<file path="config.mk">
export PLATFORM = asap7
export DESIGN_NAME = alsu_seg_display_ctrl
export DESIGN_NICKNAME = d
export VERILOG_FILES = /design/src/rtl/alsu_seg_display_ctrl.sv
export SDC_FILE = /design/constraint.sdc
export NUM_CORES = 1
export LEC_CHECK = 0
export BUFFER_PORTS_ARGS = -buffer_cell BUFx4_ASAP7_75t_R
export CORE_MARGIN = 1.2
export CORE_UTILIZATION = 26
export CORNER = TC
export DETAILED_ROUTE_END_ITERATION = 6
export HOLD_SLACK_MARGIN = 3.0
export PLACE_DENSITY = 0.49
export SKIP_CTS_REPAIR_TIMING = 1
export SLEW_MARGIN = 10
export SYNTH_ARGS = -nofsm -noshare
export SYNTH_HDL_FRONTEND = slang
export SYNTH_SLANG_ARGS = --single-unit
</file>
<file path="constraint.sdc">
# times in ps, capacitances in fF
create_clock -name clk -period 390 [get_ports clk]
set_input_delay 19.5 -clock clk [delete_from_list [all_inputs] [get_ports clk]]
set_output_delay 19.5 -clock clk [all_outputs]
set_load 1 [all_outputs]
</file>
<file path="src/rtl/alsu_seg_display_ctrl.sv">
// Purpose : ALSU display stage; latches a 16-bit result plus error flag and scans it onto a 4-digit common-anode 7-segment display.
// Latency : a value loaded mid-frame shows from digit0 of the next frame; a load on the frame-boundary cycle shows on that same edge.
// Backpressure: none; load is a fire-and-forget strobe, and a later load before the boundary overwrites the pending one.
//
// Ports:
//   clk      in   1   system clock, rising edge
//   rst      in   1   asynchronous, active-low reset
//   load     in   1   1-cycle strobe: capture data_in/err_in
//   data_in  in   16  value to show; [3:0]=digit0 (rightmost) .. [15:12]=digit3
//   err_in   in   1   1 = show "E404"
//   anode    out  4   digit enables, active-low; anode[i] drives digit i
//   cathode  out  7   segments {g,f,e,d,c,b,a}, active-low
module alsu_seg_display_ctrl #(
  parameter int    CLK_DIV       = 25000,
  parameter string BLANK_LEADING = "OFF"
) (
  input  logic        clk,
  input  logic        rst,
  input  logic        load,
  input  logic [15:0] data_in,
  input  logic        err_in,
  output logic [3:0]  anode,
  output logic [6:0]  cathode
);

  localparam int            PW        = (CLK_DIV > 1) ? $clog2(CLK_DIV) : 1;
  localparam logic [PW-1:0] PRESC_MAX = PW'(CLK_DIV - 1);
  localparam bit            BLANK     = (BLANK_LEADING == "ON");

  generate
    if (CLK_DIV < 1) begin : g_bad_clk_div
      $error("alsu_seg_display_ctrl: CLK_DIV must be >= 1");
    end
  endgenerate

  logic [PW-1:0] presc;
  logic [1:0]    idx;
  logic          run;       // low until the first tick, so that tick shows digit0
  logic [15:0]   pend, disp;
  logic          pend_err, disp_err, pend_v;

  logic          tick, boundary;
  logic [1:0]    idx_next;
  logic [15:0]   disp_nxt;
  logic          err_nxt;
  logic [3:0]    nib;
  logic [6:0]    cat_nxt;

  function automatic logic [6:0] seg7(input logic [3:0] h);
    case (h)
      4'h0: seg7 = 7'h40;  4'h1: seg7 = 7'h79;  4'h2: seg7 = 7'h24;  4'h3: seg7 = 7'h30;
      4'h4: seg7 = 7'h19;  4'h5: seg7 = 7'h12;  4'h6: seg7 = 7'h02;  4'h7: seg7 = 7'h78;
      4'h8: seg7 = 7'h00;  4'h9: seg7 = 7'h10;  4'hA: seg7 = 7'h08;  4'hB: seg7 = 7'h03;
      4'hC: seg7 = 7'h46;  4'hD: seg7 = 7'h21;  4'hE: seg7 = 7'h06;  default: seg7 = 7'h0E;
    endcase
  endfunction

  assign tick     = (presc == PRESC_MAX);
  assign idx_next = run ? idx + 2'd1 : 2'd0;
  // Every tick that lands on digit0 starts a frame (idx 3->0, or the first tick after reset).
  assign boundary = tick && (idx_next == 2'd0);

  // Value disp will hold after this edge; the digit driven on a boundary edge must already use it.
  always_comb begin
    disp_nxt = disp;
    err_nxt  = disp_err;
    if (boundary) begin
      if (load) begin
        disp_nxt = data_in;
        err_nxt  = err_in;
      end else if (pend_v) begin
        disp_nxt = pend;
        err_nxt  = pend_err;
      end
    end
  end

  always_comb begin
    nib     = disp_nxt[{idx_next, 2'b00} +: 4];
    cat_nxt = seg7(nib);
    if (err_nxt) begin
      case (idx_next)
        2'd0:    cat_nxt = 7'h19;  // '4'
        2'd1:    cat_nxt = 7'h40;  // '0'
        2'd2:    cat_nxt = 7'h19;  // '4'
        default: cat_nxt = 7'h06;  // 'E'
      endcase
    end else if (BLANK && (idx_next != 2'd0) &&
                 ((disp_nxt >> {idx_next, 2'b00}) == 16'd0)) begin
      // Digits idx_next..3 are all zero: leading zero, segments off, anode still driven.
      cat_nxt = 7'h7F;
    end
  end

  always_ff @(posedge clk or negedge rst) begin
    if (!rst) begin
      presc    <= '0;
      idx      <= 2'd0;
      run      <= 1'b0;
      pend     <= 16'd0;
      pend_err <= 1'b0;
      pend_v   <= 1'b0;
      disp     <= 16'd0;
      disp_err <= 1'b0;
      anode    <= 4'b1111;
      cathode  <= 7'h7F;
    end else begin
      presc    <= tick ? '0 : presc + PW'(1);
      disp     <= disp_nxt;
      disp_err <= err_nxt;

      if (tick) begin
        idx     <= idx_next;
        run     <= 1'b1;
        anode   <= ~(4'b0001 << idx_next);
        cathode <= cat_nxt;
      end

      // A load on the boundary bypasses pend entirely (handled in disp_nxt).
      if (load && !boundary) begin
        pend     <= data_in;
        pend_err <= err_in;
        pend_v   <= 1'b1;
      end else if (boundary) begin
        pend_v   <= 1'b0;
      end
    end
  end

endmodule

</file>
<file path="asap7_excerpts/config.mk">
# Some lines of asap7/config.mk
# The design's config.mk overrides what is set with ?=.
export DONT_USE_CELLS          = *x1p*_ASAP7* *xp*_ASAP7*
export DONT_USE_CELLS          += SDF* ICG*
export IO_PLACER_H             ?= M4
export IO_PLACER_V             ?= M5
export MIN_ROUTING_LAYER       ?= M2
export MIN_CLK_ROUTING_LAYER   ?= M4
export MAX_ROUTING_LAYER       ?= M7
</file>
<file path="asap7_excerpts/tech.lef">
# Some lines of asap7/lef/asap7_tech_1x_201209.lef
LAYER M2
  TYPE ROUTING ;
  DIRECTION HORIZONTAL ;
  WIDTH 0.018 ;
  PITCH 0.045 0.036 ;
END M2
LAYER M3
  TYPE ROUTING ;
  DIRECTION VERTICAL ;
  PITCH 0.036 ;
  WIDTH 0.018 ;
END M3
LAYER M4
  TYPE ROUTING ;
  DIRECTION HORIZONTAL ;
  PITCH 0.048 ;
  WIDTH 0.024 ;
END M4
LAYER M5
  TYPE ROUTING ;
  DIRECTION VERTICAL ;
  PITCH 0.048 ;
  WIDTH 0.024 ;
END M5
LAYER M6
  TYPE ROUTING ;
  DIRECTION HORIZONTAL ;
  PITCH 0.064 ;
  WIDTH 0.032 ;
END M6
LAYER M7
  TYPE ROUTING ;
  DIRECTION VERTICAL ;
  PITCH 0.064 ;
  WIDTH 0.032 ;
  TYPE ROUTING ;
  DIRECTION VERTICAL ;
END M7
# Some lines of asap7/lef/asap7sc7p5t_28_R_1x_220121a.lef
SITE asap7sc7p5t
  CLASS CORE ;
  SIZE 0.054 BY 0.270 ;
END asap7sc7p5t
</file>
<file path="asap7_excerpts/setRC.tcl">
# Some lines of asap7/setRC.tcl
# kohm/um and fF/um, for estimates until the routed wires are extracted.
set_layer_rc -layer M2 -resistance 4.62311E-02 -capacitance 1.84542E-01
set_layer_rc -layer M3 -resistance 3.63251E-02 -capacitance 1.53955E-01
set_layer_rc -layer M4 -resistance 2.03083E-02 -capacitance 1.89434E-01
set_layer_rc -layer M5 -resistance 1.93005E-02 -capacitance 1.71593E-01
set_layer_rc -layer M6 -resistance 1.18619E-02 -capacitance 1.76146E-01
set_layer_rc -layer M7 -resistance 1.25311E-02 -capacitance 1.47030E-01
set_wire_rc -signal -resistance 3.23151E-02 -capacitance 1.73323E-01
set_wire_rc -clock -resistance 5.13971E-02 -capacitance 1.44549E-01
</file>
<file path="asap7_excerpts/cells.lib">
/* An excerpt, not the whole library; the values are those that the flow read. Cells: for some kinds
   of gate, the type with the most total area after synthesis (run 1). It also covers part of the
   worst setup path after layout (run 1). Delay tables are given for some arcs of that path. Of an
   arc's conditions, only those that set its delay on the path are kept. Units and nominal
   conditions, the same in each file, are given once. Other cells, attributes and tables are
   omitted. */
/* asap7/lib/NLDM/asap7sc7p5t_AO_RVT_TT_nldm_211120.lib.gz */
library (asap7sc7p5t_AO_RVT_TT_nldm_211120) {
  delay_model : table_lookup;
  capacitive_load_unit (1,ff);
  leakage_power_unit : "1pW";
  time_unit : "1ps";
  voltage_unit : "1V";
  nom_temperature : 25;
  nom_voltage : 0.7;
  operating_conditions (PVT_0P7V_25C) {
    process : 1;
    temperature : 25;
    voltage : 0.7;
  }
  lu_table_template (delay_template_7x7_x1) {
    variable_1 : input_net_transition;
    variable_2 : total_output_net_capacitance;
  }
  cell (AO21x1_ASAP7_75t_R) {
    area : 0.08748;
    leakage_power () {
      value : 121.333;
    }
    pin (Y) {
      direction : output;
      function : "(A1 * A2) + (B)";
      max_capacitance : 46.08;
    }
    pin (A1) {
      direction : input;
      capacitance : 0.556025;
    }
    pin (A2) {
      direction : input;
      capacitance : 0.57002;
    }
    pin (B) {
      direction : input;
      capacitance : 0.570737;
    }
  }
  cell (AO33x2_ASAP7_75t_R) {
    area : 0.1458;
    pin (Y) {
      direction : output;
      function : "(A1 * A2 * A3) + (B1 * B2 * B3)";
      max_capacitance : 92.16;
      timing () {
        related_pin : "A3";
        timing_sense : positive_unate;
        timing_type : combinational;
        when : "(A1 * A2 * B1 * B2 * !B3)";
        cell_fall (delay_template_7x7_x1) {
          index_1 ("5, 10, 20, 40, 80, 160, 320");
          index_2 ("1.44, 2.88, 5.76, 11.52, 23.04, 46.08, 92.16");
          values ( \
            "41.9016, 46.1647, 52.865, 63.9536, 83.7743, 121.657, 196.721", \
            "43.3666, 47.6251, 54.3365, 65.3592, 85.1545, 123.053, 198.106", \
            "46.0806, 50.3445, 57.0114, 68.1294, 87.9431, 125.825, 200.887", \
            "51.2942, 55.5484, 62.2839, 73.3852, 93.1952, 131.095, 206.146", \
            "61.386, 65.7282, 72.5048, 83.5346, 103.374, 141.275, 216.473", \
            "76.3948, 81.019, 88.1214, 99.5831, 119.758, 157.659, 232.774", \
            "99.0513, 104.163, 111.809, 123.869, 144.296, 182.421, 257.472" \
          );
        }
      }
    }
    pin (A1) {
      direction : input;
      capacitance : 0.492687;
    }
    pin (A2) {
      direction : input;
      capacitance : 0.428966;
    }
    pin (A3) {
      direction : input;
      capacitance : 0.462165;
    }
    pin (B1) {
      direction : input;
      capacitance : 0.525446;
    }
    pin (B2) {
      direction : input;
      capacitance : 0.467888;
    }
    pin (B3) {
      direction : input;
      capacitance : 0.489034;
    }
  }
}
/* asap7/lib/NLDM/asap7sc7p5t_INVBUF_RVT_TT_nldm_220122.lib.gz */
library (asap7sc7p5t_INVBUF_RVT_TT_nldm_211120) {
  cell (INVx1_ASAP7_75t_R) {
    area : 0.04374;
    leakage_power () {
      value : 51.1588;
    }
    pin (Y) {
      direction : output;
      function : "!A";
      max_capacitance : 46.08;
    }
    pin (A) {
      direction : input;
      capacitance : 0.619928;
    }
  }
}
/* asap7/lib/NLDM/asap7sc7p5t_OA_RVT_TT_nldm_211120.lib.gz */
library (asap7sc7p5t_OA_RVT_TT_nldm_211120) {
  lu_table_template (delay_template_7x7_x1) {
    variable_1 : input_net_transition;
    variable_2 : total_output_net_capacitance;
  }
  cell (OA21x2_ASAP7_75t_R) {
    area : 0.10206;
    pin (Y) {
      direction : output;
      function : "(A1 * B) + (A2 * B)";
      max_capacitance : 92.16;
      timing () {
        related_pin : "A2";
        timing_sense : positive_unate;
        timing_type : combinational;
        cell_fall (delay_template_7x7_x1) {
          index_1 ("5, 10, 20, 40, 80, 160, 320");
          index_2 ("1.44, 2.88, 5.76, 11.52, 23.04, 46.08, 92.16");
          values ( \
            "23.7496, 27.2029, 32.9431, 43.0255, 62.0723, 99.6304, 174.522", \
            "25.1128, 28.5773, 34.3032, 44.415, 63.4473, 101.005, 175.893", \
            "28.2634, 31.7266, 37.4671, 47.5623, 66.6215, 104.268, 179.098", \
            "34.282, 37.7652, 43.53, 53.5663, 72.6427, 110.264, 185.039", \
            "42.9291, 46.6267, 52.5942, 62.9456, 82.053, 119.585, 194.456", \
            "55.0393, 59.0121, 65.3016, 75.7632, 95.0174, 132.842, 207.39", \
            "71.4792, 75.9554, 82.7653, 93.5677, 112.82, 150.28, 225.441" \
          );
        }
      }
    }
    pin (A1) {
      direction : input;
      capacitance : 0.554684;
    }
    pin (A2) {
      direction : input;
      capacitance : 0.584891;
    }
    pin (B) {
      direction : input;
      capacitance : 0.572654;
    }
  }
}
/* asap7/lib/NLDM/asap7sc7p5t_SEQ_RVT_TT_nldm_220123.lib */
library (asap7sc7p5t_SEQ_RVT_TT_nldm_220123) {
  cell (DFFASRHQNx1_ASAP7_75t_R) {
    area : 0.37908;
    leakage_power () {
      value : 288.555;
    }
    pin (QN) {
      direction : output;
      function : "IQN";
      max_capacitance : 46.08;
    }
    pin (CLK) {
      direction : input;
      capacitance : 0.462899;
    }
    pin (D) {
      direction : input;
      capacitance : 0.561679;
    }
    pin (RESETN) {
      direction : input;
      capacitance : 0.73979;
    }
    pin (SETN) {
      direction : input;
      capacitance : 1.07945;
    }
    ff (IQN,IQNN) {
      clear : "!SETN";
      clocked_on : "CLK";
      next_state : "!D";
      preset : "!RESETN";
    }
  }
}
/* asap7/lib/NLDM/asap7sc7p5t_SIMPLE_RVT_TT_nldm_211120.lib.gz */
library (asap7sc7p5t_SIMPLE_RVT_TT_nldm_211120) {
  cell (NAND2x1_ASAP7_75t_R) {
    area : 0.08748;
    leakage_power () {
      value : 91.2355;
    }
    pin (Y) {
      direction : output;
      function : "(!A) + (!B)";
      max_capacitance : 46.08;
    }
    pin (A) {
      direction : input;
      capacitance : 0.990183;
    }
    pin (B) {
      direction : input;
      capacitance : 0.990331;
    }
  }
  cell (NOR2x1_ASAP7_75t_R) {
    area : 0.08748;
    leakage_power () {
      value : 82.0628;
    }
    pin (Y) {
      direction : output;
      function : "(!A * !B)";
      max_capacitance : 46.08;
    }
    pin (A) {
      direction : input;
      capacitance : 1.00136;
    }
    pin (B) {
      direction : input;
      capacitance : 1.01718;
    }
  }
}
</file>
Yosys cells after proc, flatten, opt, wreduce, memory -nomap -nowiden

Memory sizes are Yosys's and may differ from the RTL's.
Index checks and enable logic that the tools add are counted.
W data, S select, Z words.

Register bits after elaboration: 64
Word-level logic and storage cells: 37
Input bits: 20
ROM bits: 112
Output and inout bits: 11
Memories kept: 1

Shift operators: 2
Reduce and logical (&&, ||, !) cells: 6
$add $sub $neg: 2
Bitwise logic cells: 1
Multiplexer cells: 12
Equal/unequal tests: 3

Memory list:

| name            | depth | bits a word | rd ports | clocked after Yosys merged registers in | wr ports | RTL line | source |
|---|---|---|---|---|---|---|---|
| (no name shown) | 16    | 7           | 1        | 0                                       | 0        | 50       | `case (h)` |

Operators by type and width:

| kind                    | number |
|---|---|
| $mux W16                | 3 |
| $shiftx A16 B5 Y4       | 1 |
| $add A15 B1 Y15 const B | 1 |
| $eq A15 B15 Y1 const B  | 1 |
| $mux W15                | 1 |
| $pmux W7 S2             | 1 |
| $mux W7                 | 1 |
| $mux W1                 | 5 |
| $not A4 Y4              | 1 |
| $shl A1 B2 Y4 const A   | 1 |
| $add A2 B1 Y2 const B   | 1 |
| $eq A2 B1 Y1 const B    | 1 |
| $eq A2 B2 Y1 const B    | 1 |
| $logic_and A1 B1 Y1     | 2 |
| $logic_not A2 Y1        | 1 |
| $mux W2                 | 1 |
| $reduce_bool A2 Y1      | 1 |
| $reduce_or A2 Y1        | 1 |
| $logic_not A1 Y1        | 1 |

Longest topological paths before layout

Gate-level depths: netlist (run 1).
An unclocked memory read counts as a cell.

Depth after elaboration: 8
Gate-level depth with buffers: 13
Gate-level depth less buffers: 9

Worst setup path before layout (run 1)

OpenSTA, ideal clock, no wires.

Path type: register to register
Start point: reg presc[8]
End point: reg cathode[0]
Period minus slack after synthesis: 430.8 ps
Required time: 381.7 ps
Setup slack: -40.8 ps
Stages on the path, launching flop included: 12
Buffers on the path: 2
Setup time: 8.3 ps
Data arrival time: 422.5 ps
Cells stage by stage: DFFASRHQNx1 -> OR4x1 -> OR4x1 -> BUFx6f -> OR5x1 -> AO21x1 -> AO33x2 -> OR2x2 -> BUFx6f -> OA211x2 -> AO221x1 -> OA21x2

Cells in the longest elaborated chain, start to end: 6
Elaborated cells on any way between the ends: 7
Those cells by class: eq/ne: 1; shift: 1; mux: 3; reduce/logical: 1; memory: 1

Ends and longest elaborated chain:

| what                   | RTL line | source |
|---|---|---|
| from (decl)            | 36       | `logic [PW-1:0] presc;` |
| from (signal assigned) | 108      | `presc <= tick ? '0 : presc + PW'(1);` |
| $eq A15 B15 Y1 *       | 58       | `assign tick = (presc == PRESC_MAX);` |
| $logic_and A1 B1 Y1    | 61       | `assign boundary = tick && (idx_next == 2'd0);` |
| $mux W16               | 67       | `if (boundary) begin` |
| $shiftx A16 B5 Y4      | 79       | `nib = disp_nxt[{idx_next, 2'b00} +: 4];` |
| $mem_v2 Z16 W7         | n/a      |  |
| $mux W7                | 81       | `if (err_nxt) begin` |
| to (signal assigned)   | 116      | `cathode <= cat_nxt;` |
| to (decl)              | 23       | `output logic [6:0] cathode` |

Every way passes the cells marked *; elsewhere a longest branch is shown, timed or not.
A chain may end at the register's enable or synchronous reset.

Final worst setup path (run 1)

Start point: reg presc[13]
End point: reg cathode[0]

The elaborated chain is that of the path after synthesis.

The excerpt's cells in the synthesized netlist (run 1)

Instances and area:

| library cell                  | number | area of all instances (um2) |
|---|---|---|
| DFFASRHQNx1                   | 64     | 24.261 |
| AO21x1                        | 34     | 2.974 |
| NAND2x1                       | 31     | 2.712 |
| NOR2x1                        | 26     | 2.274 |
| INVx1                         | 40     | 1.750 |
| OA21x2                        | 17     | 1.735 |
| AO33x2                        | 3      | 0.437 |
| types not in the excerpt (36) | 163    | 19.391 |
| total                         | 378    | 55.535 |

Worst setup path after layout (run 1), arc by arc

Loads are pin plus wire capacitance. Wire resistance can move a delay away from a plain table lookup.

Path type: register to register
Launch clock arrival: 62.7 ps

Arc by arc:

| library cell | arc       | edges        | wire delay to the input (ps) | input slew (ps) | fanout | output load (fF) | cell delay (ps) |
|---|---|---|---|---|---|---|---|
| DFFASRHQNx1  | CLK to QN | rise to fall | 0.0                          | 20.6            | 3      | 2.85             | 72.1 |
| OR4x1        | B to Y    | fall to fall | 0.4                          | 38.4            | 1      | 0.76             | 42.0 |
| OR4x1        | A to Y    | fall to fall | 0.1                          | 14.3            | 2      | 2.07             | 40.4 |
| BUFx6f       | A to Y    | fall to fall | 0.3                          | 24.1            | 8      | 5.25             | 23.9 |
| OR5x1        | B to Y    | fall to fall | 1.1                          | 12.2            | 1      | 0.62             | 41.2 |
| AO21x1       | A1 to Y   | fall to fall | 0.0                          | 15.1            | 2      | 1.22             | 24.9 |
| AO33x2       | A3 to Y   | fall to fall | 0.1                          | 13.5            | 2      | 2.80             | 48.2 |
| OR2x2        | A to Y    | fall to fall | 0.3                          | 20.3            | 6      | 5.30             | 34.8 |
| OA211x2      | B to Y    | fall to fall | 1.2                          | 26.1            | 1      | 0.65             | 40.3 |
| AO221x1      | B1 to Y   | fall to fall | 0.1                          | 12.7            | 1      | 0.78             | 29.2 |
| OA21x2       | A2 to Y   | fall to fall | 0.1                          | 12.5            | 1      | 0.62             | 23.9 |

Data arrival time: 486.9 ps
Required time: 448.3 ps
Setup slack: -38.6 ps

==> summary.txt, run 1 <==
Outcome: finished with violations
Failing checks: hold timing, setup timing
Clock tree root buffer cell: BUFx4
Detail Route M4 WL: 67 µm
Most frequent CP cell: OR4x1
Number of setup violations in the final report: 7
Critical Path, Cell by Cell: OR4x1 > OR4x1 > BUFx6f > OR5x1 > AO21x1 > AO33x2 > OR2x2 > OA211x2 > AO221x1 > OA21x2
Setup Skew: 4.09 ps
Fillers: 1002
Top_reg_cell synth: DFFASRHQNx1
First-pass GRT wire length: 1.94 mm
Max-slew headroom: 0.223
DR vias: 4281
Minimum clock period: 429 ps
Layout area overhead: 35.5%
Nets: 605
Sw frac: 0.294
CTS HTree Levels: 3
Clock buffer depth: 2
Critical path's top delay family: compound AO/OA/AOI/OAI gates
DRT M2 WL: 528 µm
Total power: 338 µW
Warnings from Yosys: 1
Flop-to-flop setup slack: -39 ps
Max_cap viols: 0
Largest net degree at the start of global routing: 65
FF-to-FF End: cathode[0]
Most frequent cells in the layout: 82 x BUFx3, 64 x DFFASRHQNx1, 64 x TIEHIx1
Total track usage: 0.0527
Fin crit share: 1.10
Vias in the first global route: 3870
Post-synth cell types: 43
CP max-delay cell: DFFASRHQNx1
M3 Wirelength: 608 µm
F_max: 2.33 GHz
Horiz. Die Dim: 17.0 µm
P_leak: 0.0708 µW
Mapped cell area: 55.5 µm²
IO Count: 31
WP data arrival: 487 ps
Actual slew at the worst max-slew pin: 249 ps
WHS: -5.17 ps
Sequential-to-total area share from yosys stat: 0.437
Syn Inst Count: 378
HPWL after DPL: 911 µm
Worst skew pair latency: 63 ps
Ys async rst share: 1.00
PortBufs: 30
Min-Delay Path Class: primary input to async pin
Vias per Instance: 6.15
Peak VDD IR: 0.00140 V
Worst stage delay on the critical path: 72 ps
Core Region: 208 µm²
Ant. Diodes: 0
Logic pwr share: 0.145
Share of layout cells above drive strength 1: 0.446
Fin. Hold Viols: 9
Num Clock Sinks: 64
CP bufs+invs: 1
Final GP Congestion: 0.557
WL final: 1.23 mm
GRT overflow: 0
CTS tree: done
Clk pin slew, worst setup/hold paths: 22 ps
DRC: 0
Die area: 289 µm²
CP Class: flip-flop to flip-flop
Final instance area: 75.3 µm²
FP Rows: 53
Area after DPL: 69.3 µm²
Antenna Nets Post-Route: 0
Pre-antenna DRT Iters: 4
Psw: 99.4 µW
Die Y: 17.0 µm
CP required: 448 ps
Clock power frac: 0.413
Pint: 238 µW
Num CTS Buffers: 9
WL/cell: 1.76 µm
Reg2Reg Depth: 10
Fin Setup TNS: -226 ps
Power Density: 4490 nW/µm²
RSZ-0062 raised after global routing: true
Commonest non-fill, non-tap cell in the layout: BUFx3
Avg Inst Size Synth: 0.147 µm²
Register share of total power: 0.443
Initial DRC count: 114
Setup ws final: -38.6 ps
Starting Density: 0.267
CP endpoint kind: flip-flop
Max Slew Vio Count: 0
Critical path fanouts, max: 8
R2R Path Start: presc[13]
Setup crit start kind: flip-flop
FF+latch count, synth: 64
## metrics by stage
step,setup WS [ps],utilization,std cells
final,-38.6,0.362,696
after floorplan,-33.3,-,441
after CTS,-44.6,0.342,646
after global routing,-47.0,0.362,696
after global placement,-36.8,0.334,630
after detailed placement,-39.8,0.334,630
## power groups by stage
stage	Combinational, µW	Sequential, µW	Clock (µW)
global route	52.0	150	150
floorplan	28.7	153	0
global placement	42.5	154	0
CTS	42.8	150	144
finish	48.9	149	139
detailed placement	42.7	154	0
## sequential cells by signal, indices dropped and copies added, names as in the netlist
name,count
anode,4
presc,15
run,1
pend_v,1
pend,16
disp_err,1
disp,16
pend_err,1
idx,2
cathode,7
## logic make-up after synthesis
group | synth area share
simple gates | 0.220
compound gates | 0.244
buf+inv | 0.0759
flops | 0.437
xor+xnor | 0.0202
fa+ha+maj | 0.00236
other cells | 0.000788
## layout make-up
class / instances / area (µm²) / area share
tie cells: 64 / 2.80 / 0.0372
inverters: 40 / 1.75 / 0.0232
clock inverters: 2 / 0.146 / 0.00194
repair buffers: 157 / 14.2 / 0.189
multi-input cells: 249 / 27.5 / 0.365
clock buffers: 14 / 1.52 / 0.0201
well taps: 106 / 3.09 / 0.0411
flip-flops and latches: 64 / 24.3 / 0.322
## synth_stat cells (all sizes together) (4+ instances only)
master | count | area share
NOR2 | 26 | 0.041
OA21 | 17 | 0.031
AO21 | 34 | 0.054
AND3 | 10 | 0.016
BUF | 25 | 0.044
OR2 | 16 | 0.027
OA31 | 4 | 0.016
OR5 | 8 | 0.017
OAI21 | 6 | 0.013
OA211 | 8 | 0.017
AOI21 | 4 | 0.0084
OA33 | 4 | 0.011
AO31 | 4 | 0.017
AND4 | 6 | 0.011
AOI22 | 8 | 0.021
NAND2 | 32 | 0.051
AND2 | 16 | 0.026
INV | 40 | 0.032
DFFASRHQN | 64 | 0.44
AO221 | 6 | 0.016
OR3 | 9 | 0.014
XOR2 | 6 | 0.017
## how the worst max path moves through the flow
stage	from	endpoint	slack, ps	cells after the start
after floorplan	presc[7]	cathode[0]	-33	11
after global placement	presc[8]	cathode[3]	-37	11
after detailed placement	presc[13]	cathode[3]	-40	10
after CTS	presc[13]	cathode[3]	-45	10
after global routing	presc[7]	cathode[6]	-47	11
final	presc[13]	cathode[0]	-39	10
## metal layers
layer,global-route usage,vias up,share of wire
M7,0,-,0
M6,0,0,0
M5,0.0154,0,0.018
M4,0.0166,27,0.055
M3,0.104,155,0.50
M2,0.121,2420,0.43
M1,-,1679,-
Power figures use the tool's default switching activity.
==> run 2, diff against run 1 <==
ABC_AREA = 1   (was default)
PLACE_DENSITY = 0.48   (was 0.49)
==> run 2 against run 1 <==
The run now ends clean. Design area rose by 2.7%. Setup slack improved by 58 ps. Combinational power fell by 4.1%. Final cell count is 9.1% higher.
==> summary.txt, run 2 <==
Outcome: complete, no violations
Total track usage: 0.0492
Synth top area share: 0.382
Core Region: 239 µm²
Commonest non-fill, non-tap cell in the layout: INVx1
Clock buffer depth: 2
Top_reg_cell synth: DFFASRHQNx1
Setup ws final: 19.6 ps
CP max-delay cell: DFFASRHQNx1
Die area: 325 µm²
Starting Density: 0.265
RSZ-0062 raised after global routing: false
Setup Skew: 4.04 ps
Horiz. Die Dim: 18.0 µm
Fillers: 1199
Max_cap viols: 0
IO Count: 31
Minimum clock period: 370 ps
Critical Path, Cell by Cell: BUFx3 > NOR2x1 > AND3x1 > AND3x2 > AND3x1 > NAND2x1 > NOR2x1 > NAND2x1 > NOR2x1 > NAND2x1 > NOR2x1 > NAND2x1 > OAI21x1
CTS tree: done
Top cells by area, synth: DFFASRHQNx1 38%, NOR2x1 9.8%, NAND2x1 7.4%, AO21x1 6.5%, INVx1 5.6%
Pre-antenna DRT Iters: 4
CP Class: flip-flop to flip-flop
FF+latch count, synth: 64
Share of layout cells above drive strength 1: 0.257
CP required: 436 ps
Sequential-to-total area share from yosys stat: 0.382
HPWL after DPL: 978 µm
Ys async rst share: 1.00
Post-synth cell types: 29
Fin crit share: 0.950
Top sig layer: M5
Most common cell in the netlist: INVx1
Setup crit start kind: flip-flop
Vias in the first global route: 4071
Worst skew pair latency: 63 ps
Min-Delay Path Class: primary input to async pin
Avg Inst Size Synth: 0.127 µm²
DRC: 0
FP Rows: 57
WL final: 1.27 mm
F_max: 2.70 GHz
WL/cell: 1.67 µm
Power Density: 4480 nW/µm²
Syn Inst Count: 499
WP data arrival: 416 ps
First-pass GRT wire length: 2.05 mm
Nets: 660
CTS HTree Levels: 3
DR vias: 4372
Max-slew headroom: 0.478
Clk pin slew, worst setup/hold paths: 20 ps
Layout area overhead: 21.8%
Final GP Congestion: 0.542
CP bufs+invs: 1
Worst stage delay on the critical path: 62 ps
P_leak: 0.0643 µW
Place WS: 11.9 ps
Fin Setup TNS: 0 ps
Fin. Hold Viols: 0
M3 Wirelength: 566 µm
Ant. Diodes: 0
Synth area leader: DFFASRHQNx1
Critical path fanouts, max: 4
Most frequent cells in the layout: 82 x INVx1, 71 x NOR2x1, 64 x DFFASRHQNx1, 64 x TIEHIx1, 54 x NAND2x1
Antenna Nets Post-Route: 0
CP endpoint kind: flip-flop
Top Registers: disp (16), pend (16), presc (15)
Detail Route M4 WL: 62 µm
Peak VDD IR: 0.00128 V
Die Y: 18.0 µm
Vias per Instance: 5.76
Max Slew Vio Count: 0
PortBufs: 30
Number of setup violations in the final report: 0
Warnings from Yosys: 1
Critical path's top delay family: simple AND/OR/NAND/NOR gates
Actual slew at the worst max-slew pin: 167 ps
Commonest cells in the netlist: 82 x INVx1, 71 x NOR2x1, 64 x DFFASRHQNx1
Num Clock Sinks: 64
DRT M2 WL: 607 µm
Mapped cell area: 63.5 µm²
Num CTS Buffers: 9
Initial DRC count: 122
Clock tree root buffer cell: BUFx4
Largest net degree at the start of global routing: 65
GRT overflow: 0
==> run 2: cell types whose count changed after synthesis, sizes merged, moves of 8 or more <==
cell   before  now
OA211       8    0
NOR2       26   73
AO21       34   47
NAND2      32   62
INV        40   97
OR3         9    1
BUF        25   15
OR5         8    0
AOI21       4   24
OR2        16    0
OAI21       6   28
==> run 2: per-stage QoR <==
| step | instance area [µm²] | power (µW) | util | instances | hold WS [ps] |
|---|---|---|---|---|---|
| after CTS | 75.6 | 346 | 0.316 | 735 | -17.3 |
| after global placement | 73.7 | 192 | 0.308 | 719 | 55.3 |
| after detailed placement | 73.7 | 192 | 0.308 | 719 | 55.7 |
| after global routing | 77.3 | 360 | 0.323 | 759 | 10.7 |
| final | 77.3 | 347 | 0.323 | 759 | 8.86 |
| after floorplan | 66.3 | 179 | - | 562 | -7.17 |
==> run 2: worst min-delay path, cell delays in order <==
cell and delay [ps]:
BUFx2 13, BUFx2 15, BUFx4 54
==> run 2: path summary, 6_finish.rpt <==
check	from	to	slack, ps	cells past startpoint
worst max-delay path	presc[0]	presc[14]	20	13
worst min-delay path	rst	presc[13]	9	3
worst max register to register	presc[0]	presc[14]	20	13
worst min register to register	cathode[4]	cathode[4]	60	1
max in group asynchronous	rst	presc[5]	296	4
min in group clk	data_in[13]	pend[13]	16	5
==> run 2: power by group <==
group / internal [µW] / switching [µW] / leakage [µW]
combinational: 19.9 / 26.9 / 0.0511
sequential: 142 / 2.15 / 0.0108
clock: 83.7 / 71.6 / 0.00234
==> run 2: cell families after synthesis <==
logic type,after synthesis,synth area share
XOR/XNOR,11,0.0278
buffers and inverters,112,0.0944
flip-flops,64,0.382
other,1,0.000689
AND/OR/NAND/NOR,176,0.268
AO/OA/AOI/OAI,135,0.227
==> run 2: cell type report <==
class                      count  area, µm²  area share
clock buffer                  15       1.79      0.0232
clock inverter                 1     0.0875     0.00113
inverter                      97       4.52      0.0584
multi-input combinational    322       33.2       0.429
sequential                    64       24.3       0.314
tap                          114       3.32      0.0430
tie                           64       2.80      0.0362
timing repair buffer          82       7.33      0.0948
==> run 2: routing by layer <==
| metal | global-route usage | vias to the layer above |
|---|---|---|
| M7 | 0 | - |
| M6 | 0 | 0 |
| M5 | 0.0136 | 0 |
| M4 | 0.0133 | 21 |
| M3 | 0.0893 | 141 |
| M2 | 0.126 | 2416 |
| M1 | - | 1794 |
==> run 3, diff against run 2 <==
MAX_ROUTING_LAYER = M5   (was default)
==> run 3 against run 2 <==
The run now ends with hold timing unresolved. Power decreased by 1.1%. Final cell count increased by 0.13%. Hold slack got worse by 11 ps. Critical path depth unchanged. Clock-buffer cell count unchanged. Clock power about the same. Global-route usage increased by 1.5 points. Setup slack got worse by 0.13 ps. Non-clock buffer count increased by 1. Design area increased by 0.11%. Wire length increased by 0.55%. Critical endpoint unchanged.
==> summary.txt, run 3 (synthesis gave the netlist of run 2 again) <==
Outcome: finished with violations
Failing checks: hold timing
Final instance area: 77.4 µm²
CP endpoint kind: flip-flop
Vias in the first global route: 4121
DR vias: 4473
Critical path's top delay family: simple AND/OR/NAND/NOR gates
Starting Density: 0.265
Share of layout cells above drive strength 1: 0.257
Clk pin slew, worst setup/hold paths: 23 ps
Clock tree root buffer cell: BUFx4
Core Region: 239 µm²
CP Class: flip-flop to flip-flop
Power Density: 4430 nW/µm²
Layout area overhead: 21.9%
RSZ-0062 raised after global routing: false
WL/cell: 1.68 µm
Actual slew at the worst max-slew pin: 202 ps
Max Slew Vio Count: 0
Setup ws final: 19.4 ps
Setup crit start kind: flip-flop
Fin Setup TNS: 0 ps
Largest net degree at the start of global routing: 65
Fin crit share: 0.950
Worst skew pair latency: 63 ps
PortBufs: 30
GRT overflow: 0
Clock buffer depth: 2
WL final: 1.27 mm
Peak VDD IR: 0.00137 V
Fin. Hold Viols: 7
Total track usage: 0.0645
Die area: 325 µm²
Initial DRC count: 83
F_max: 2.70 GHz
CP max-delay cell: DFFASRHQNx1
Final core utilization: 0.323
First-pass GRT wire length: 2.07 mm
Setup Skew: 5.19 ps
Most frequent cells in the layout: 82 x INVx1, 71 x NOR2x1, 64 x DFFASRHQNx1, 64 x TIEHIx1, 54 x NAND2x1
Min-Delay Path Class: primary input to async pin
P_leak: 0.0648 µW
DRT M2 WL: 611 µm
Pre-antenna DRT Iters: 2
Max-slew headroom: 0.368
Worst stage delay on the critical path: 63 ps
Ant. Diodes: 0
Antenna Nets Post-Route: 0
Critical Path, Cell by Cell: BUFx3 > NOR2x1 > AND3x1 > AND3x1 > AND3x1 > NAND2x1 > NOR2x1 > NAND2x1 > NOR2x1 > NAND2x1 > NOR2x1 > NAND2x1 > OAI21x1
Num Clock Sinks: 64
Top Registers: disp (16), pend (16), presc (15)
CTS HTree Levels: 3
Nets: 661
Critical path fanouts, max: 4
Minimum clock period: 371 ps
FP Rows: 57
Vias per Instance: 5.89
IO Count: 31
CP required: 436 ps
Num CTS Buffers: 9
HPWL after DPL: 973 µm
M3 Wirelength: 568 µm
Place WS: 14.7 ps
CP bufs+invs: 1
Final GP Congestion: 0.592
DRC: 0
Detail Route M4 WL: 63 µm
Fillers: 1178
CTS tree: done
Commonest non-fill, non-tap cell in the layout: INVx1
Number of setup violations in the final report: 0
Area after DPL: 74.1 µm²
Max_cap viols: 0
WHS: -2.15 ps
WP data arrival: 416 ps
Horiz. Die Dim: 18.0 µm
Die Y: 18.0 µm
## run 3: cell types whose count changed in the layout (fill, tap and decap cells not counted)
cell    delta
BUFx3      +2
BUFx8      -2
AND3x1     +1
AND3x2     -1
BUFx10     +1
BUFx2      -1
BUFx6f     +1
## run 3: report_power, final
group	internal [µW]	leakage, µW	switching [µW]
clock network	79.9	0.00223	72.0
registers	142	0.0108	2.14
logic	19.7	0.0518	26.7
total	242	0.0648	101
## run 3: worst paths after layout
kind / from / end / slack, ps / depth (start not counted)
worst max-delay path: presc[0] / presc[14] / 19 / 13
worst min-delay path: rst / presc[11] / -2 / 2
worst max register to register: presc[0] / presc[14] / 19 / 13
worst min register to register: cathode[1] / cathode[1] / 58 / 1
max in group asynchronous: rst / cathode[1] / 292 / 2
min in group clk: data_in[5] / pend[5] / 15 / 5
## run 3: layer usage
layer | global-route usage | share of wire | vias up
M1 | - | - | 1796
M2 | 0.128 | 0.48 | 2501
M3 | 0.0895 | 0.45 | 151
M4 | 0.0122 | 0.049 | 25
M5 | 0.0138 | 0.024 | 0
M6 | - | 0 | 0
M7 | - | 0 | -
## run 3: final cells by class
class / instances / area [µm²] / area share
sequential: 64 / 24.3 / 0.313
inverter: 97 / 4.52 / 0.0584
tie: 64 / 2.80 / 0.0362
tap: 114 / 3.32 / 0.0429
multi-input combinational: 322 / 33.2 / 0.429
timing repair buffer: 83 / 7.51 / 0.0970
clock inverter: 1 / 0.0875 / 0.00113
clock buffer: 15 / 1.72 / 0.0222
## run 3: stage by stage
stage | cells | power (µW)
4_1_cts | 739 | 343
3_3_place_gp | 723 | 192
3_5_place_dp | 723 | 192
5_1_grt | 760 | 356
2_1_floorplan | 562 | 179
6_report | 760 | 343
